--- src/rtl/bitrev_stream_engine.sv ---
// Serial-bit to WIDTH-bit word assembler with optional bit reversal and a FWFT FIFO.
// Optional per-entry parity output is enabled by defining BITREV_PARITY_EN.
module bitrev_stream_engine #(
   parameter int WIDTH  = 8,
   parameter int DEPTH  = 16,
   parameter int ADDR_W = 4
) (
   input  logic              clk,
   input  logic              reset,
   input  logic              bit_in,
   input  logic              bit_valid,
   output logic              bit_ready,
   input  logic              msb_first,
   input  logic              rev_en,
   input  logic              flush,
   output logic [WIDTH-1:0]  word_out,
   output logic              word_valid,
   input  logic              word_ready,
   output logic [ADDR_W:0]   count
`ifdef BITREV_PARITY_EN
   ,
   output logic              parity_out
`endif
);
   localparam int CNT_W = $clog2(WIDTH);
   localparam logic [CNT_W-1:0]  LAST_BIT = CNT_W'(WIDTH - 1);
   localparam logic [ADDR_W:0]   FULL     = (ADDR_W + 1)'(DEPTH);

   logic [CNT_W-1:0]  bit_cnt;
   logic [WIDTH-1:0]  shift;
   logic [WIDTH-1:0]  asm_word;
   logic [WIDTH-1:0]  store_word;
   logic [WIDTH-1:0]  mem [DEPTH];
   logic [ADDR_W-1:0] wr_ptr;
   logic [ADDR_W-1:0] rd_ptr;
   logic              accept;
   logic              push;
   logic              pop;

   // Only the completing bit can stall; partial assembly continues while full.
   assign bit_ready  = (bit_cnt != LAST_BIT) || (count != FULL);
   assign accept     = bit_valid && bit_ready && !flush;
   assign push       = accept && (bit_cnt == LAST_BIT);
   assign word_valid = (count != '0);
   assign pop        = word_valid && word_ready;
   assign word_out   = word_valid ? mem[rd_ptr] : '0;

   always_comb begin
      asm_word = msb_first ? {shift[WIDTH-2:0], bit_in} : {bit_in, shift[WIDTH-1:1]};
      store_word = asm_word;
      if (rev_en)
         for (int i = 0; i < WIDTH; i++) store_word[i] = asm_word[WIDTH-1-i];
   end

   always_ff @(posedge clk) begin
      if (reset) begin
         bit_cnt <= '0;
         shift   <= '0;
      end else if (flush || push) begin
         bit_cnt <= '0;
         shift   <= '0;
      end else if (accept) begin
         bit_cnt <= bit_cnt + 1'b1;
         shift   <= asm_word;
      end
   end

   always_ff @(posedge clk) begin
      if (reset) begin
         wr_ptr <= '0;
         rd_ptr <= '0;
         count  <= '0;
      end else begin
         if (push) wr_ptr <= wr_ptr + 1'b1;
         if (pop)  rd_ptr <= rd_ptr + 1'b1;
         if (push && !pop)      count <= count + 1'b1;
         else if (pop && !push) count <= count - 1'b1;
      end
   end

   // Storage needs no reset: the head is masked to 0 whenever the FIFO is empty.
   always_ff @(posedge clk) begin
      if (!reset && push) mem[wr_ptr] <= store_word;
   end

`ifdef BITREV_PARITY_EN
   logic pmem [DEPTH];

   always_ff @(posedge clk) begin
      if (!reset && push) pmem[wr_ptr] <= ^store_word;
   end

   assign parity_out = word_valid ? pmem[rd_ptr] : 1'b0;
`endif

endmodule
--- config.mk ---
export PLATFORM = asap7
export DESIGN_NAME = bitrev_stream_engine
export DESIGN_NICKNAME = d
export VERILOG_FILES = /design/src/rtl/bitrev_stream_engine.sv
export SDC_FILE = /design/constraint.sdc
export NUM_CORES = 1
export LEC_CHECK = 0
export ABC_AREA = 1
export BUFFER_PORTS_ARGS = -buffer_cell BUFx4_ASAP7_75t_R
export CORE_MARGIN = 1.5
export CORE_UTILIZATION = 50
export CORNER = TC
export DETAILED_ROUTE_END_ITERATION = 6
export PLACE_DENSITY_LB_ADDON = 0.05
export RECOVER_POWER = 50
export REMOVE_ABC_BUFFERS = 1
export SLEW_MARGIN = 20
export SYNTH_ARGS = -nofsm -noshare
export SYNTH_HDL_FRONTEND = slang
export SYNTH_SLANG_ARGS = --single-unit
--- constraint.sdc ---
# times in ps, capacitances in fF
create_clock -name clk -period 340 [get_ports clk]
set_input_delay 51 -clock clk [delete_from_list [all_inputs] [get_ports clk]]
set_output_delay 51 -clock clk [all_outputs]
set_load 1 [all_outputs]
# [After elaboration in Yosys (flattened, before gate mapping)]
# Memories as Yosys holds them, arrays and structs flattened. A register that Yosys moved wholly into a read port is not among the register bits.
# Cells that the tools add are included.
[word_totals] mem_bits_rw=128 memories=1 input_bits=8 regBits=24 out_inout_bits=15
[mem_list] name="mem" words=16 width=8 rd=1 rd_clocked_by_memory_dff=1 wr=1 line_no="33" rtl="logic [WIDTH-1:0] mem [DEPTH];"
[op_classes] mux=9 eq_ne=3 n_reduce_logical=16 addsub=5
[op_table] cell="$mux W8" count=3
[op_table] cell="$mux W5" count=2
[op_table] cell="$add A4 B1 Y4 const B" count=2
[op_table] cell="$mux W4" count=2
[op_table] cell="$logic_and A1 B1 Y1" count=7
[op_table] cell="$add A5 B1 Y5 const B" count=1
[op_table] cell="$ne A5 B5 Y1 const B" count=1
[op_table] cell="$reduce_bool A5 Y1" count=1
[op_table] cell="$sub A5 B1 Y5 const B" count=1
[op_table] cell="$logic_not A1 Y1" count=4
[op_table] cell="$add A3 B1 Y3 const B" count=1
[op_table] cell="$eq A3 B3 Y1 const B" count=1
[op_table] cell="$ne A3 B3 Y1 const B" count=1
[op_table] cell="$logic_or A1 B1 Y1" count=2
[op_table] cell="$mux W1" count=2
[op_table] cell="$reduce_bool A2 Y1" count=1
[op_table] cell="$reduce_or A2 Y1" count=1

# [Depth between registers and ports, before layout]
[depth] ltp_word=9 mapped_depth=14 depth_no_buf=13

# [Worst setup path before layout]
# Ideal clock, no wire load.
[synth_path] path_kind="register -> register" startpoint="register count[0]" endpoint="register count[3]" t_required_ps=319.6 stages_incl_launch_ff=14 setup_ps=20.4 t_arrival_ps=364.3 period_less_slack_ps=384.7 slack_ps=-44.7 cell_sequence="DFFHQNx1 -> NAND2x1 -> NOR2x2 -> NAND2x1 -> NAND2x1 -> NAND2x1 -> INVx1 -> FAx1 -> FAx1 -> INVx1 -> NAND3x1 -> NAND2x1 -> OAI21x1 -> NOR2x1"
[synth_via] word_cells_on_any_way=16
[synth_lines] item="start, declared" line_no="19" rtl="output logic [ADDR_W:0] count"
[synth_lines] item="start signal, assigned" line_no="76" rtl="if (push && !pop) count <= count + 1'b1;"
[synth_lines] item="start signal, assigned" line_no="77" rtl="else if (pop && !push) count <= count - 1'b1;"
[synth_lines] item="$reduce_bool A5 Y1 (*)" line_no="44" rtl="assign word_valid = (count != '0);"
[synth_lines] item="named net word_valid" line_no="17" rtl="output logic word_valid,"
[synth_lines] item="$logic_and A1 B1 Y1 (*)" line_no="45" rtl="assign pop = word_valid && word_ready;"
[synth_lines] item="$logic_not A1 Y1" line_no="76"
[synth_lines] item="$logic_and A1 B1 Y1" line_no="76"
[synth_lines] item="$mux W5 / $reduce_bool A2 Y1 (equally long branches)"
# The timed path passes the listed nets; every way through them passes the cells marked *. The select of a mux whose other input is x is not followed.
# A chain may end at the register's enable or synchronous reset.

==> impl_metrics.toml <==
[cells_and_area]
nFillCells = 1154
layout-drive-gt1-share_pct = 21.05
multiInputGateArea_um2 = 61.50
diodes = 0
final_nets = 967
syn_to_final_growth_pct = 8.016
design_area_um2 = 125.7
layout.area.seq_um2 = 45.50
stdcell_count = 1081

[drt]
routed_wl_um = 2555
wire_per_inst_um = 2.364
firstDrtPassIters = 4
num_vias = 8222
first_iter_violations = 170
vias_per_cell = 7.606
drc_errors = 0
ant_nets = 0

[place]
dpl_cell_area_um2 = 118.5
port_buffers = 22
dp.final_hpwl_um = 1617
dp_cells = 1035
gp_congestion = 0.5483

[synth]
yosysTopAreaCellShare_pct = 39.08
yosys.area.top_type = "DFFHQNx1"
yosysSeqAreaShare_pct = 39.08
avgSynthCellArea_um2 = 0.1232
ys_ff_latch = 156
synth_cells = 945
synth_area_um2 = 116.4
synthTopCellsByArea = "DFFHQNx1 39%, AO21x1 19%, NAND2x1 10%, OA21x2 5.7%, BUFx2 3.4%"
yosysWarningCount = 1
ys_types = 28

[hold_path]
min_path_type = "primary input to flip-flop"

[grt]
grt_usage_pct = 9.128
grt_max_degree = 33
grt_overflow = 0
grt_pass1_wl_um = 3964
grt_pass1_vias = 7503

[pwr]
p_per_area_nw_per_um2 = 13260
pwr-share-comb_pct = 34.8
seq_power_share_pct = 35.0
power_switching_mw = 0.5403
clkPwrFrac_pct = 30.2
vdd_drop_max_uv = 5562
p_int_mw = 1.127
p_total_mw = 1.667
switching_share_pct = 32.41
leakage_nw = 129.6

[timing]
layout_setup_ws_ps = -58.00
setup_tns_ps = -498.3
rsz0062_at_grt = "true"
finClkSkew_ps = 6.081
hold_slack_ps = 18.39
min_period_over_period_pct = 117.1
setup_viol = 34
max_freq_mhz = 2513
period_minus_slack_ps = 398.0
slew_viol_final = 0
finalHoldViolations = 0
tightest_slew_ps = 156.4
slew_headroom_pct = 51.11

[clock_tree]
clkTransAtPathRegs_ps = 18
cts-buffers-inserted = 17
insertion_delay_ps = 85
cts_sinks = 156
cts-root-buf = "BUFx4"
cts_tree = "done"
cts_buffer_depth = 2
htree_levels = 4

[critical_path]
worstSetupPathType = "flip-flop to primary output"
cp.arrival_ps = 347
worstPathRequired_ps = 289
endpoint_kind = "primary output"
critPathLaunchType = "flip-flop"
cp_max_fo = 29

[status]
status = "finished, violations left"
violations = "negative setup slack"

[die]
die_h_um = 18.26
start_util_pct = 50.56
die_area_um2 = 333.4
die_w_um = 18.26
row_count = 56
coreArea_um2 = 230.2
num_io_pins = 23

[run]
maxCapViolations = 0
[state kept, by name (all words and copies together) (netlist names), named ones only]
register  count
count         5
rd_ptr        4
mem         128
bit_cnt       3
shift         8
wr_ptr        4
[stage by stage]
stage | utilization (%) | setup WS, ps
floorplan | - | -278.6
global placement | 51.48 | 5.539
detailed placement | 51.48 | 1.866
CTS | 54.40 | -57.07
global route | 54.61 | -68.12
finish | 54.61 | -58.00
[final timing paths]
kind / startpoint / to / slack [ps] / cells past startpoint
max: flip-flop / word_out[0] / -58 / 7
min reg2reg: bit_cnt[2]$_SDFFE_PP0P_ / bit_cnt[2]$_SDFFE_PP0P_ / 53 / 1
max reg2reg: count[2]$_SDFFE_PP0P_ / count[3]$_SDFFE_PP0P_ / -10 / 14
min: reset / count[2]$_SDFFE_PP0P_ / 18 / 4
[kinds of logic (layout without fill, tap and decap cells)]
logic type | count (synthesis) | in the layout | share of synthesized area [%]
XOR/XNOR | 3 | 3 | 0.4133
AO/OA/AOI/OAI | 361 | 361 | 29.02
buffers and inverters | 134 | 158 | 7.978
adder cells (fa/ha/maj) | 2 | 2 | 0.3507
flip-flops | 156 | 156 | 39.08
AND/OR/NAND/NOR | 289 | 289 | 23.16
[power groups by stage]
stage               Clock (mW)  Sequential, mW  Combinational, mW
floorplan                    0           0.628              0.298
global placement             0           0.601              0.501
detailed placement           0           0.601              0.505
CTS                      0.507           0.584              0.561
global route             0.524           0.583              0.605
finish                   0.504           0.583              0.579
[per-layer routing]
| layer | wire [um] | GRT usage (%) |
|---|---|---|
| M2 | 1044 | 21.90 |
| M3 | 1292 | 18.98 |
| M4 | 197 | 2.091 |
| M5 | 21 | 1.113 |
| M6 | 0 | 0 |
| M7 | 0 | 0 |
[Yosys cell counts]
cell type,count
AO21x1,255
DFFHQNx1,156
NAND2x1,136
OA21x2,65
BUFx2,55
INVx1,54
OR3x1,39
NOR2x1,37
OR4x1,24
AOI21x1,22
AND3x1,19
OAI21x1,18
AND2x2,14
BUFx3,11
NAND2x2,9
NAND3x1,5
BUFx6f,4
INVx2,4
BUFx12f,3
BUFx4f,3
AND2x4,2
FAx1,2
NOR2x2,2
XOR2x2,2
AOI211x1,1
NAND3x2,1
OR2x2,1
XNOR2x2,1
[critical path: stages, from the launching register on]
cell and delay (ps):
DFFHQNx2 75, BUFx6f 34, AO21x1 30, AO21x1 22, AO21x1 20, AO21x1 26
AOI21x1 14, BUFx4 28
[placed cells by master (no fill, tap or decap), drive strengths merged, types with 2 or more instances in the layout]
| cell | n |
|---|---|
| BUF | 90 |
| AOI21 | 22 |
| AND2 | 16 |
| NAND2 | 145 |
| DFFHQN | 156 |
| FA | 2 |
| OR3 | 39 |
| INV | 68 |
| OR4 | 24 |
| NOR2 | 39 |
| OA21 | 65 |
| AND3 | 19 |
| NAND3 | 6 |
| XOR2 | 2 |
| AO21 | 255 |
| OAI21 | 18 |
[layout make-up]
cell class | instances | area share (%)
flip-flops and latches | 156 | 36.19
repair buffers | 69 | 6.041
well taps | 112 | 2.597
clock inverters | 10 | 0.7653
multi-input cells | 655 | 48.91
inverters | 58 | 2.122
clock buffers | 21 | 3.374
[repair_timing]
action / CTS / global route
setup buffers: 1 / 7
hold buffers: 0 / 1
endpoints found under the hold margin: 0 / 2
pin swaps: 8 / 17
gates cloned: 6 / 0
gates resized for setup: 28 / 6
setup endpoints to repair: 8 / 10
Power figures use the tool's default switching activity.
